[src/rtl/ifetch32.sv]
// ---------------------------------------------------------------------------
// ifetch32 -- instruction fetch unit for a 32-bit MIPS-style core.
//
// Fetches one instruction word at a time from a handshaked instruction ROM,
// holds it for decode/execute and, when the downstream stage retires it,
// computes the next program counter from the jump/branch controls that the
// decoder and ALU supply for that same instruction.
//
// Ports
//   clock             rising-edge system clock
//   reset             asynchronous active-low reset
//   rom_req           ROM read request (high for the whole fetch)
//   rom_adr[13:0]     ROM word address, always PC[15:2]
//   rom_ack           ROM data valid this cycle (only honoured while fetching)
//   rom_data[31:0]    ROM read word
//   Instruction[31:0] latched instruction word
//   inst_valid        Instruction is valid for decode/execute
//   stall             downstream hold; the instruction is not retired while high
//   branch_base_addr  PC+4 of the current instruction
//   Addr_result       branch target computed by execute
//   Read_data_1       rs value, used as the jr target
//   Branch, nBranch, Jmp, Jal, Jrn  decoded controls for Instruction
//   Zero              ALU zero flag for Instruction
//   link_addr         return address captured on a jal retire
//   pc_out            current PC
// ---------------------------------------------------------------------------
module ifetch32 (
  input  logic        clock,
  input  logic        reset,
  output logic        rom_req,
  output logic [13:0] rom_adr,
  input  logic        rom_ack,
  input  logic [31:0] rom_data,
  output logic [31:0] Instruction,
  output logic        inst_valid,
  input  logic        stall,
  output logic [31:0] branch_base_addr,
  input  logic [31:0] Addr_result,
  input  logic [31:0] Read_data_1,
  input  logic        Branch,
  input  logic        nBranch,
  input  logic        Jmp,
  input  logic        Jal,
  input  logic        Jrn,
  input  logic        Zero,
  output logic [31:0] link_addr,
  output logic [31:0] pc_out
);

  typedef enum logic [1:0] {
    S_IDLE = 2'd0,
    S_REQ  = 2'd1,
    S_EXEC = 2'd2
  } state_t;

  state_t      state_q, state_d;
  logic [31:0] pc_q, pc_d;
  logic [31:0] instr_q, instr_d;
  logic        valid_q, valid_d;
  logic [31:0] link_q, link_d;
  logic        rom_req_q, rom_req_d;

  logic [31:0] pc_plus4_s;
  logic [31:0] next_pc_s;
  logic        branch_taken_s;
  logic        retire_s;

  // Target word alignment drops the two low bits of both register-based
  // targets; they are deliberately ignored.
  logic        unused_bits_s;
  assign unused_bits_s = ^{Read_data_1[1:0], Addr_result[1:0]};

  // Sequential successor, wraps naturally at 2^32.
  assign pc_plus4_s = pc_q + 32'd4;

  // Either branch flavour may fire; both set together means "taken if
  // either condition holds".
  assign branch_taken_s = (Branch & Zero) | (nBranch & ~Zero);

  // Retire happens only on a non-stalled cycle in S_EXEC, so the branch
  // controls and Zero are effectively sampled on that edge alone.
  assign retire_s = (state_q == S_EXEC) && !stall;

  // Next-PC selection: jr beats j/jal beats conditional branch beats PC+4.
  always_comb begin
    next_pc_s = pc_plus4_s;
    if (Jrn) begin
      next_pc_s = {Read_data_1[31:2], 2'b00};
    end else if (Jmp || Jal) begin
      next_pc_s = {pc_plus4_s[31:28], instr_q[25:0], 2'b00};
    end else if (branch_taken_s) begin
      next_pc_s = {Addr_result[31:2], 2'b00};
    end else begin
      next_pc_s = pc_plus4_s;
    end
  end

  // Fetch FSM next-state and datapath register updates.
  always_comb begin
    state_d = state_q;
    pc_d    = pc_q;
    instr_d = instr_q;
    valid_d = valid_q;
    link_d  = link_q;
    case (state_q)
      S_IDLE: begin
        state_d = S_REQ;
      end
      S_REQ: begin
        if (rom_ack) begin
          instr_d = rom_data;
          valid_d = 1'b1;
          state_d = S_EXEC;
        end else begin
          state_d = S_REQ;
        end
      end
      S_EXEC: begin
        if (retire_s) begin
          pc_d    = next_pc_s;
          valid_d = 1'b0;
          state_d = S_REQ;
          // jal links even when a simultaneous jr wins the target.
          if (Jal) begin
            link_d = pc_plus4_s;
          end else begin
            link_d = link_q;
          end
        end else begin
          state_d = S_EXEC;
        end
      end
      default: begin
        state_d = S_IDLE;
        valid_d = 1'b0;
      end
    endcase
    // The request flop follows the state we are about to enter, so rom_req
    // rises in the same cycle S_REQ is entered.
    rom_req_d = (state_d == S_REQ);
  end

  // State and datapath registers with asynchronous active-low reset.
  always_ff @(posedge clock or negedge reset) begin
    if (!reset) begin
      state_q   <= S_IDLE;
      pc_q      <= 32'd0;
      instr_q   <= 32'd0;
      valid_q   <= 1'b0;
      link_q    <= 32'd0;
      rom_req_q <= 1'b0;
    end else begin
      state_q   <= state_d;
      pc_q      <= pc_d;
      instr_q   <= instr_d;
      valid_q   <= valid_d;
      link_q    <= link_d;
      rom_req_q <= rom_req_d;
    end
  end

  assign rom_req          = rom_req_q;
  assign rom_adr          = pc_q[15:2];
  assign Instruction      = instr_q;
  assign inst_valid       = valid_q;
  assign branch_base_addr = pc_plus4_s;
  assign link_addr        = link_q;
  assign pc_out           = pc_q;

endmodule

[config.mk]
export PLATFORM = asap7
export DESIGN_NAME = ifetch32
export DESIGN_NICKNAME = d
export VERILOG_FILES = /design/src/rtl/ifetch32.sv
export SDC_FILE = /design/constraint.sdc
export NUM_CORES = 1
export LEC_CHECK = 0
export ABC_AREA = 1
export BUFFER_PORTS_ARGS = -buffer_cell BUFx2_ASAP7_75t_R
export CAP_MARGIN = 30
export CORE_ASPECT_RATIO = 1.75
export CORE_MARGIN = 2
export CORE_UTILIZATION = 45
export CORNER = TC
export CTS_CLUSTER_SIZE = 40
export DETAILED_ROUTE_END_ITERATION = 16
export GPL_ROUTABILITY_DRIVEN = 0
export PLACE_DENSITY = 0.74
export RECOVER_POWER = 100
export SKIP_LAST_GASP = 1
export SLEW_MARGIN = 20
export SYNTH_ARGS = -nofsm -noshare
export SYNTH_HDL_FRONTEND = slang
export SYNTH_SLANG_ARGS = --single-unit
[constraint.sdc]
# times in ps, capacitances in fF
create_clock -name clock -period 320 [get_ports clock]
set_input_delay 16 -clock clock [delete_from_list [all_inputs] [get_ports clock]]
set_output_delay 16 -clock clock [all_outputs]
set_load 2 [all_outputs]
==> results by stage, run 1 <==
Critical path:
- The signal arrival time at the worst endpoint is between 300 and 400 ps.
- For the worst setup path, the data required time is 304 ps.
- The worst register-to-register path has a depth of 13.
- In this run the critical register-to-register path is captured at pc_out[23].
- The register-to-register path setup slack is -11 ps.
- The endpoint class of the critical path is an output port.
- The startpoint class of the critical path is a flop.
- In this run the critical register-to-register path is launched from pc_out[5].
- Along the worst path, the maximum fanout reaches 3.
- The kind of critical path is reg -> out.

Logic synthesis:
- The most used flip-flop cell after synthesis is DFFASRHQNx1.
- Synthesis produced ~700 cells.
- By area the synthesized netlist is led by DFFASRHQNx1 (40%), NOR2x1 (12%), AO21x1 (12%).
- Counting flops and latches in the post-synthesis netlist gives 95.
- The share of synthesized area in the top cell type comes to 0.4042.
- After synthesis, the share of flip-flops with an asynchronous set or reset is 1.000.
- The synthesized design spends more area on one cell type than any other, namely DFFASRHQNx1.
- The synthesized area divided by synthesized cell count is between 0.1 and 0.15 um^2.
- After synthesis, the most frequently instantiated cells are NOR2x1 (127), AO21x1 (121), INVx1 (106), DFFASRHQNx1 (95), BUFx2 (44).
- The most common cell in the synthesized netlist is NOR2x1.
- The share of the Yosys chip area taken by registers is 0.4042.
- For this run, the number of Yosys warnings is 1.
- The number of distinct standard cells referenced by the synthesized netlist is 27.
- The area of the mapped netlist is between 80 and 90 um^2.

Clock tree:
- For this design, the sink count on the clock tree is between 90 and 100.
- The tree is rooted in a BUFx4.
- The clock transition time at the flip-flop clock pins of the worst setup and hold paths is 26 ps.
- The H-tree generated during clock tree synthesis spans 3 levels.
- The longest clock path from root to sink contains 2 buffers.
- The TritonCTS clock tree is done.
- The number of clock buffers inserted by TritonCTS is 9.
- The later pin in the worst-skew pair is clocked with a latency of approximately 66 ps.

Power:
- In this run the static leakage power is approximately 100 nW.
- VDD sags by at most just over 8 mV.
- The design draws 0.002740 W.
- The power density normalized to cell area is 20060 nW/um^2.

Finish:
- The number of nets at the end of the flow is about 1400.
- The area growth from synthesis to layout is 53.33%.
- After filler insertion, the fill cell instance count of the layout stands at ~1000.
- The count of cells in the finished layout, fillers not included, comes to about 1400.
- The number of antenna diodes in the final layout is 0.
- The layout cell share with drive strength beyond 1 is 0.4798.

Global route:
- Entering global routing, the biggest net connects 64 pins.
- The total track usage is 0.1047.
- The number of global-route vias before repair is ~8000.
- The first global-routing pass estimated approximately 4300 um of wire.
- Global routing finished with a remaining overflow of 0.

Drt:
- The first-pass iteration count of the detailed router is 4.
- Dividing the detail-routed wire length by the instance count gives about 2.1 um.
- The final antenna-violating net count is 0.
- Wires add up to between 2000 and 3000 um.
- The first routing iteration left 99 violations.
- The overall via count from detail_route is roughly 8500.
- The DRC violation count after routing is 0.
- The via-per-instance ratio is around 6.0.

Floorplanning:
- The number of I/O pins is 250.
- Measured along the y axis, the die boundary spans 22.61 um.
- From left edge to right edge, the die measures roughly 15 um.
- The area of the core is slightly below 200 um^2.
- The initialized floorplan defines 68 standard-cell rows.
- The initial cell density of the core is 0.4585.
- The floorplan step defined a die boundary enclosing about 330 um^2.

Timing:
- The worst pin sits at a relative slew slack of 0.3573.
- The part of the cycle the worst path needs is 1.064.
- The worst hold slack is 3.527 ps.
- The final worst-path setup slack is -20.43 ps.
- The final max-slew violation count is 0.
- For the final routed database, the setup TNS stands at -294.6 ps.
- Setup violations remaining at the end of the flow were counted as 25.
- The peak clock frequency supported by timing is slightly below 3 GHz.
- For the pin with the worst max-slew slack, the measured transition is approximately 210 ps.
- The time the worst path needs with I/O delays and setup is 340.4 ps.
- Setup repair after global routing could not meet its margin everywhere.
- The number of hold violations in the final report is 0.
- The setup skew after layout is 5.211 ps.

Place:
- The worst setup slack before clock tree synthesis is about 25 ps.
- The HPWL after detailed placement is roughly 2200 um.
- The number of instances in the placed design is between 1000 and 1500.
- The number of input and output port buffers inserted is ~240.

Min path:
- The type of the most critical hold path is in -> reg.
- The end of the worst hold path is pc_out[24].
- The worst min-delay path startpoint is Addr_result[24].
- The cell depth of the worst min-delay path is 5.

Run status:
- The flow ran to the end, but the final reports show violations.
- The final reports fail on negative setup slack.

Run:
- The count of maximum capacitance violations is 0.
[worst max path at each step]
stage,startpoint,end,slack (ps),cells past startpoint
6_report,pc_out[8],branch_base_addr[28],-20,8
2_1_floorplan,pc_out[2],pc_out[31],17,8
3_3_place_gp,pc_out[11],pc_out[31],30,8
3_5_place_dp,pc_out[16],pc_out[22],25,8
5_1_grt,pc_out[8],branch_base_addr[31],-32,8
4_1_cts,pc_out[17],branch_base_addr[31],-23,7
[layout by cell type (no fill, tap or decap), drive strengths merged, types with 10 or more instances in the layout]
cell         n
OA21        10
TIEHI       95
NOR2       132
INV        114
AO21       123
OAI21       31
DFFASRHQN   95
NAND2       43
XOR2        23
AOI21       40
BUF        539
[layer usage]
| metal | vias to the layer above | routed length [um] | share of wire | track usage |
|---|---|---|---|---|
| M6 | 0 | 0 | 0 | 0 |
| M1 | 3239 | - | - | - |
| M4 | 149 | 384 | 0.13 | 0.04435 |
| M2 | 4488 | 887 | 0.30 | 0.1956 |
| M3 | 630 | 1490 | 0.50 | 0.2226 |
| M5 | 0 | 192 | 0.065 | 0.04719 |
| M7 | - | 0 | 0 | 0 |
[per-stage QoR]
| step | util | area, um^2 |
|---|---|---|
| after global routing | 0.7030 | 136.6 |
| final | 0.7030 | 136.6 |
| after global placement | 0.5818 | 113.1 |
| after floorplan | - | 93.43 |
| after detailed placement | 0.5818 | 113.1 |
| after CTS | 0.6915 | 134.4 |
[timing repair]
| action | CTS | global route |
|---|---|---|
| hold buffers | 194 | 6 |
| endpoints found under the hold margin | 100 | 6 |
| endpoints found under the setup margin | 22 | 28 |
| setup buffers | 44 | 20 |
| pin swaps | 36 | 43 |
| gates resized for setup | 37 | 21 |
[layout make-up]
type	count	area, um^2	area share
multi-input cells	437	44.91	0.3287
clock buffers	15	1.662	0.01217
tie cells	101	4.418	0.03234
well taps	136	3.966	0.02903
inverters	114	5.132	0.03757
flip-flops and latches	95	36.01	0.2636
repair buffers	524	40.52	0.2966
[cells by family after synthesis]
logic type                synth area share
buffers and inverters               0.1026
xor gates and xnor gates           0.04140
other                            0.0009818
and+or+nand+nor                     0.1990
AOI/OAI and AO/OA                   0.2518
DFF                                 0.4042
[critical path, cell delays in order (launching register included)]
cell and delay, ps:
DFFASRHQNx1 74, NOR2x1 26, NAND2x1 28, BUFx2 26
NOR3x1 21, AND2x2 31, OR2x2 26, INVx3 9
BUFx6f 16
[registers in the layout, indices dropped and copies added, names as in the netlist]
signal       cells
state_q          1
Instruction     32
rom_req          1
link_addr       30
inst_valid       1
pc_out          30
[where the power goes]
part | switching, W | internal [W]
Clock | 0.000112 | 0.0000912
Combinational | 0.000876 | 0.000890
Sequential | 0.000163 | 0.000608
Total | 0.00115 | 0.00159
(Power assumes the default switching activity.)
==> inputs of run 2 (changes only) <==
- SKIP_CTS_REPAIR_TIMING: default -> 1
==> run 2 against run 1 <==
  * Largest cell class unchanged
  * Hold slack got worse by 0.23 ps
  * Cell count fell by 0.42%
  * The run still ends with negative setup slack unresolved
  * Sequential share of layout area rose by 0.32 points
  * Critical path depth fell by 1
  * Global-route usage fell by 1.3 points
  * Critical path type unchanged
==> results by stage, run 2 (synthesis results as in run 1) <==
Run status:
- The run finished, with violations left.
- The final reports fail on negative setup slack.

Place:
- The count of buffers added on input and output ports is around 240.
- The number of instances in the placed design is 1144.
- At the placement stage, the worst setup path has a slack of approximately 25 ps.
- Summing all placed instances gives a cell area of roughly 110 um^2.
- Summed over all nets, the half-perimeter wirelength after detailed placement is roughly 2200 um.

Finish:
- The share of the core filled with cells is 0.6946.
- The area growth from synthesis to layout is 51.50%.
- The register with the most flip-flops in the layout has 32 of them.
- The net count of the finished layout is approximately 1400.
- In the final layout, the share of cells above drive strength 1 is 0.4703.
- In the layout the commonest cells are BUFx2 (449), NOR2x1 (124), AO21x1 (120).
- The number of diodes added for antenna fixing is 0.
- The non-filler instance count after layout is approximately 1400.
- The number of fill cells is 1010.
- The post-route standard cell area excluding fillers is 135.0 um^2.
- Leaving out fill and tap cells, the most frequent cell in the layout is BUFx2.

Critical path:
- The cell at the slowest stage of the critical path is DFFASRHQNx1.
- The worst setup path is captured at an output port.
- The critical path required time is a little over 300 ps.
- The signal arrival time at the worst endpoint is ~330 ps.
- The startpoint class of the critical path is a flop.
- Walking the worst path, the cells encountered are NOR2x1 > NAND2x1 > NOR2x2 > NAND2x1 > NOR2x1 > XOR2x2 > BUFx2.
- The worst setup path is of the reg -> out kind.
- Along the worst path, the maximum fanout reaches 5.
- The delay of the slowest cell on the worst path is around 83 ps.

Floorplanning:
- The number of I/O pins is 250.
- The initial cell density of the core is 0.4585.
- The vertical die dimension is between 20 and 25 um.
- The area of the core is slightly below 200 um^2.
- The floorplan has 68 rows.
- From left edge to right edge, the die measures approximately 15 um.
- The floorplan step defined a die boundary enclosing approximately 330 um^2.

Power:
- Overall power consumption after layout is estimated at approximately 0.0027 W.
- The power density normalized to cell area is 19860 nW/um^2.
- The leakage power total is 96.01 nW.
- The maximum VDD drop is 8.105 mV.

Clock tree:
- The clock latency at the later pin of the worst-skew pair is ~67 ps.
- The clock transition time at the flip-flop clock pins of the worst setup and hold paths is about 26 ps.
- The cell sitting at the root of the clock tree is a BUFx4.
- CTS built an H-tree with a depth of 3.
- The TritonCTS clock tree is done.
- The number of clock sinks is 95.
- The clock passes through at most 2 buffers.
- The number of clock buffers added by TritonCTS is 9.

Drt:
- The first-pass iteration count of the detailed router is 4.
- In the routed layout, each cell is associated on average with a via count of just under 6.
- For this run, design rule violations remaining after detail routing come to 0.
- The post-detailed-route wirelength per cell is 2.022 um.
- Once detail routing completed, the nets flagged for antenna violations numbered 0.
- The overall via count from detail_route is around 8400.
- The wire length reported by the detailed router is around 2900 um.
- The initial DRC count is about 160.

Timing:
- Across all setup checks in the final design, the least slack found is -25.80 ps.
- Setup violations remaining at the end of the flow were counted as 20.
- For the final database, setup skew stands at around 5.5 ps.
- Setup repair after global routing could not meet its margin everywhere.
- The peak clock frequency supported by timing is 2.892 GHz.
- The time the worst path needs with I/O delays and setup is approximately 350 ps.
- Dividing the final minimum period by the clock period gives 1.081.
- The number of hold violations in the final report is 0.
- For the pin with the worst max-slew slack, the measured transition is around 190 ps.
- Headroom to the max-slew limit came out at 0.4009.
- The final max-slew violation count is 0.

Run:
- Across the run, the number of max-cap violations was 0.

Global route:
- The number of global-route vias before repair is about 6500.
- Summed over all layers, the global routing overflow is 0.
- The pin count of the biggest net entering global routing is between 60 and 70.
- The first-pass GRT wire length is 3718 um.
- The most used routing layer is M3.
- The M4 usage in global routing is 0.04937.
- In the global route stage, M2 resource usage came out at 0.1694.
- For this run, global-route usage on M3 was measured as 0.1814.
- Across every metal layer, demand over resource in global routing totals 0.09128.

Min path:
- The type of the most critical hold path is in -> reg.
## run 2: changes by cell type in the layout (fill, tap and decap cells not counted), sizes merged
cell,previous run,this run
BUF,539,533
## run 2: critical path, delay by kind of cell, from the launching register on
family / cells / cell delay (ps)
buf+inv: 1 / 24
flops: 1 / 83
simple gates: 5 / 116
xor+xnor: 1 / 40
## run 2: cell type report
type                       count  area [um^2]  share of cell area
tie                          101        4.418             0.03273
clock buffer                  15        1.662             0.01231
multi-input combinational    437        44.28              0.3280
inverter                     114        5.132             0.03802
tap                          136        3.966             0.02938
sequential                    95        36.01              0.2668
timing repair buffer         518        39.51              0.2927
## run 2: per-stage QoR
step	setup TNS (ps)	hold WS, ps
floorplan	0	-5.163
CTS	-500.1	-44.79
detailed placement	0	31.39
global placement	0	31.45
global route	-589.7	-0.3560
finish	-312.7	3.299
## run 2: path summary, 6_finish.rpt
check / startpoint / endpoint / slack (ps) / depth (start not counted)
worst max register to register: pc_out[10] / pc_out[15] / 8 / 10
worst min-delay path: Addr_result[25] / pc_out[25] / 3 / 5
min in group asynchronous: reset / rom_req / 23 / 5
worst min register to register: inst_valid / inst_valid / 59 / 1
worst max-delay path: pc_out[16] / branch_base_addr[22] / -26 / 7
max in group asynchronous: reset / pc_out[20] / 223 / 5
## run 2: where the power goes
part / internal, W / switching [W]
Combinational: 0.000852 / 0.000845
Sequential: 0.000609 / 0.000172
Clock: 0.0000912 / 0.000112
## run 2: routing by layer
metal | routed length, um | up-vias | share of wire
M1 | - | 3230 | -
M2 | 889 | 4416 | 0.31
M3 | 1433 | 613 | 0.50
M4 | 346 | 146 | 0.12
M5 | 194 | 0 | 0.068
M6 | 0 | 0 | 0
M7 | 0 | - | 0
==> inputs of run 3 (changes only) <==
- ABC_AREA: 1 -> default
==> run 3 against run 2 <==
  * The flow still finishes with violations (negative setup slack)
  * Sequential power shrank 9.2%
  * Cell count decreased by 7.3%
  * Critical endpoint is now branch_base_addr[20]
  * Clock power barely moved
  * Register-to-register slack got worse by 19 ps
  * Combinational power down 15%
  * Highest routed layer unchanged
  * Clock skew grew 0.057 ps
==> results by stage, run 3 <==
Drt:
- The via-per-instance ratio is roughly 6.3.
- The initial DRC count is 147.
- Dividing the detail-routed wire length by the instance count gives around 2.2 um.
- The DRC violation count after routing is 0.
- Wires add up to between 2000 and 3000 um.
- The routed layout has just over 8000 vias.
- The first-pass iteration count of the detailed router is 4.
- The final antenna-violating net count is 0.

Critical path:
- The total buffers and inverters traversed by the critical path is 2.
- In this run the critical register-to-register path is captured at pc_out[26].
- The endpoint class of the critical path is an output port.
- The kind of cell adding the most delay to the critical path is simple AND/OR/NAND/NOR gates.
- The register-to-register path setup slack is -11 ps.
- The startpoint class of the critical path is a flop.
- The kind of critical path is reg -> out.
- The worst-case reg-to-reg path depth is 7.
- The critical path required time is 304 ps.
- The startpoint of the worst-slack reg-to-reg timing path is pc_out[2].
- The cell at the slowest stage of the critical path is DFFASRHQNx1.
- The signal on the critical path passes through OR4x1 > OR4x1 > BUFx6f > OR3x1 > AND2x2 > BUFx6f.
- The number of cells on the critical path is 6.
- Tracing the worst setup path back leads to its startpoint at pc_out[10].
- For the worst setup path, the data arrival time is between 300 and 400 ps.
- For this run, the slowest stage of the critical path takes a little under 80 ps.
- In this run the worst path has a maximum fanout of 5.
- The critical path ends at branch_base_addr[20].

Finish:
- The non-filler instance count after layout is roughly 1300.
- In the final layout, the multi-input gates occupy ~41 um^2.
- The share of the core filled with cells is 0.6798.
- The repair_antennas step left the layout with diodes totalling 0.
- Registers take approximately 36 um^2.
- The flip-flop count of the largest register, all copies and words added is 32.
- The number of nets at the end of the flow is between 1000 and 1500.
- In the layout the commonest cells are BUFx2 (414), INVx1 (109), DFFASRHQNx1 (95), TIEHIx1 (95), AO21x1 (74).
- The layout cell share with drive strength beyond 1 is 0.5161.
- Counting the fill cells in the layout gives approximately 1000.
- The area added between synthesis and finish is 48.00%.
- The most common cell after layout, fill and taps aside is BUFx2.

Floorplanning:
- The area enclosed by the die boundary is around 320 um^2.
- After floorplanning, the core was sized to cover around 190 um^2.
- 250 I/O pins were placed.
- The vertical die dimension is between 20 and 25 um.
- The die extent in x is ~14 um.
- The number of placement rows is 67.
- The initial cell density of the core is 0.4593.

Timing:
- The number of hold violations in the final report was 0.
- The time the worst path needs with I/O delays and setup is roughly 380 ps.
- Setup repair after global routing could not meet its margin everywhere.
- The part of the cycle the worst path needs is 1.185.
- The transition time at the pin with the least slew margin is 184.8 ps.
- The peak clock frequency supported by timing is 2.637 GHz.
- The worst slew margin relative to its limit is 0.4225.
- On the final layout, the worst hold slack is 1.971 ps.
- The final max-slew violation count came to 0.
- The number of endpoints failing setup at the final stage is 24.
- The setup total negative slack is -1023 ps.
- Clock skew on the completed layout was measured at 5.553 ps.
- The final worst-path setup slack is -59.16 ps.

Place:
- The wire-length estimate of the detail-placed layout is 2168 um.
- The count of buffers added on input and output ports is 239.
- Counting tap cells, the placed design contains a total of 1099 instances.

Global route:
- The total overflow left after global routing is 0.
- The first global-routing pass estimated about 3800 um of wire.
- The number of global-route vias before repair came to ~6700.
- The pin count of the biggest net entering global routing is 43.
- The total track usage is 0.09323.

Logic synthesis:
- The share of the synthesized area in the top cell type is 0.4159.
- The commonest cells after synthesis are INVx1 (109), DFFASRHQNx1 (95), AO21x1 (74), BUFx2 (59), NOR2x1 (45).
- After technology mapping, the gate count stands at ~660.
- The leading register cell type out of synthesis is DFFASRHQNx1.
- The count of state elements after synthesis is 95.
- For this run, the number of Yosys warnings is 1.
- In this run, distinct cell masters in the synthesized netlist total 38.
- The synthesized area divided by synthesized cell count is between 0.1 and 0.15 um^2.
- After synthesis the cells add up to 86.59 um^2.
- The biggest area contributor in the post-synthesis netlist is DFFASRHQNx1.
- Yosys attributes the largest share of cell area to DFFASRHQNx1 (42%), AO21x1 (7.5%), INVx1 (5.5%).
- The part of the Yosys area used for sequential elements is 0.4159.
- Counting flops with an async set or reset pin after synthesis yields a share of 1.000.
- The most frequently used cell type in the post-synthesis netlist is INVx1.

Min path:
- In this run the worst hold path is classified as in -> reg.

Run status:
- The flow ran to the end, but the final reports show violations.
- The final reports fail on negative setup slack.

Run:
- The count of maximum capacitance violations is 0.

Clock tree:
- The buffer depth of the longest clock path is 2.
- The number of clock sinks is 95.
- Counting the buffers created by CTS gives 9.
- Clock-pin slew was measured on the worst setup and hold paths at 33 ps.
- The TritonCTS clock tree is done.
- The clock latency at the later pin of the worst-skew pair is roughly 69 ps.
- The count of H-tree levels built during CTS is 3.
- The tree is rooted in a BUFx4.

Power:
- The sum of internal, switching and leakage power is between 0.002 and 0.0025 W.
- The maximum VDD drop is 6.152 mV.
- For this design the static power due to leakage is between 90 and 100 nW.
- The power density normalized to cell area is ~18000 nW/um^2.
[run 3: worst reg2reg max path: stages (launching register included)]
cell,delay [ps]
DFFASRHQNx1,66
OR5x1,58
BUFx3,26
OR4x2,56
OR3x2,47
BUFx3,24
AOI211x1,15
OA21x2,25
[run 3: cells by family after synthesis]
| group | share of synthesized area |
|---|---|
| AO/OA/AOI/OAI | 0.2585 |
| AND/OR/NAND/NOR | 0.1911 |
| buffers and inverters | 0.1111 |
| other | 0.001010 |
| XOR/XNOR | 0.02239 |
| flip-flops | 0.4159 |
[run 3: area by class of cell]
| cell class | instances | area share |
|---|---|---|
| multi-input cells | 388 | 0.3223 |
| flip-flops and latches | 95 | 0.2810 |
| repair buffers | 469 | 0.2800 |
| inverters | 109 | 0.03720 |
| tie cells | 101 | 0.03447 |
| well taps | 134 | 0.03049 |
| clock buffers | 10 | 0.007736 |
| clock inverters | 6 | 0.006826 |
[run 3: how the worst min path moves through the flow]
stage	from	endpoint	slack (ps)	depth (start not counted)
global placement	reset	link_addr[5]	28	1
finish	Read_data_1[17]	pc_out[17]	2	5
detailed placement	reset	link_addr[5]	28	1
floorplan	reset	Instruction[0]	-5	0
CTS	reset	link_addr[2]	-50	1
global route	Read_data_1[4]	pc_out[4]	0.5	4
[run 3: metal layers]
layer | routed length [um] | track usage
M2 | 855 | 0.1677
M3 | 1430 | 0.1829
M4 | 375 | 0.05523
M5 | 190 | 0.05401
M6 | 0 | 0
M7 | 0 | 0
[run 3: where the power goes]
group | leakage (nW) | internal [W] | switching [W]
clock network | 1.98 | 0.0000672 | 0.000138
registers | 16.4 | 0.000588 | 0.000120
logic | 75.7 | 0.000729 | 0.000713
total | 94.2 | 0.00138 | 0.000971
[run 3: per-stage QoR]
stage	instance area, um^2	worst slack [ps]
final	128.2	-59.16
after global routing	128.2	-68.70
after global placement	110.7	9.777
after detailed placement	110.7	7.676
after floorplan	91.11	-12.21
after CTS	112.5	-71.12
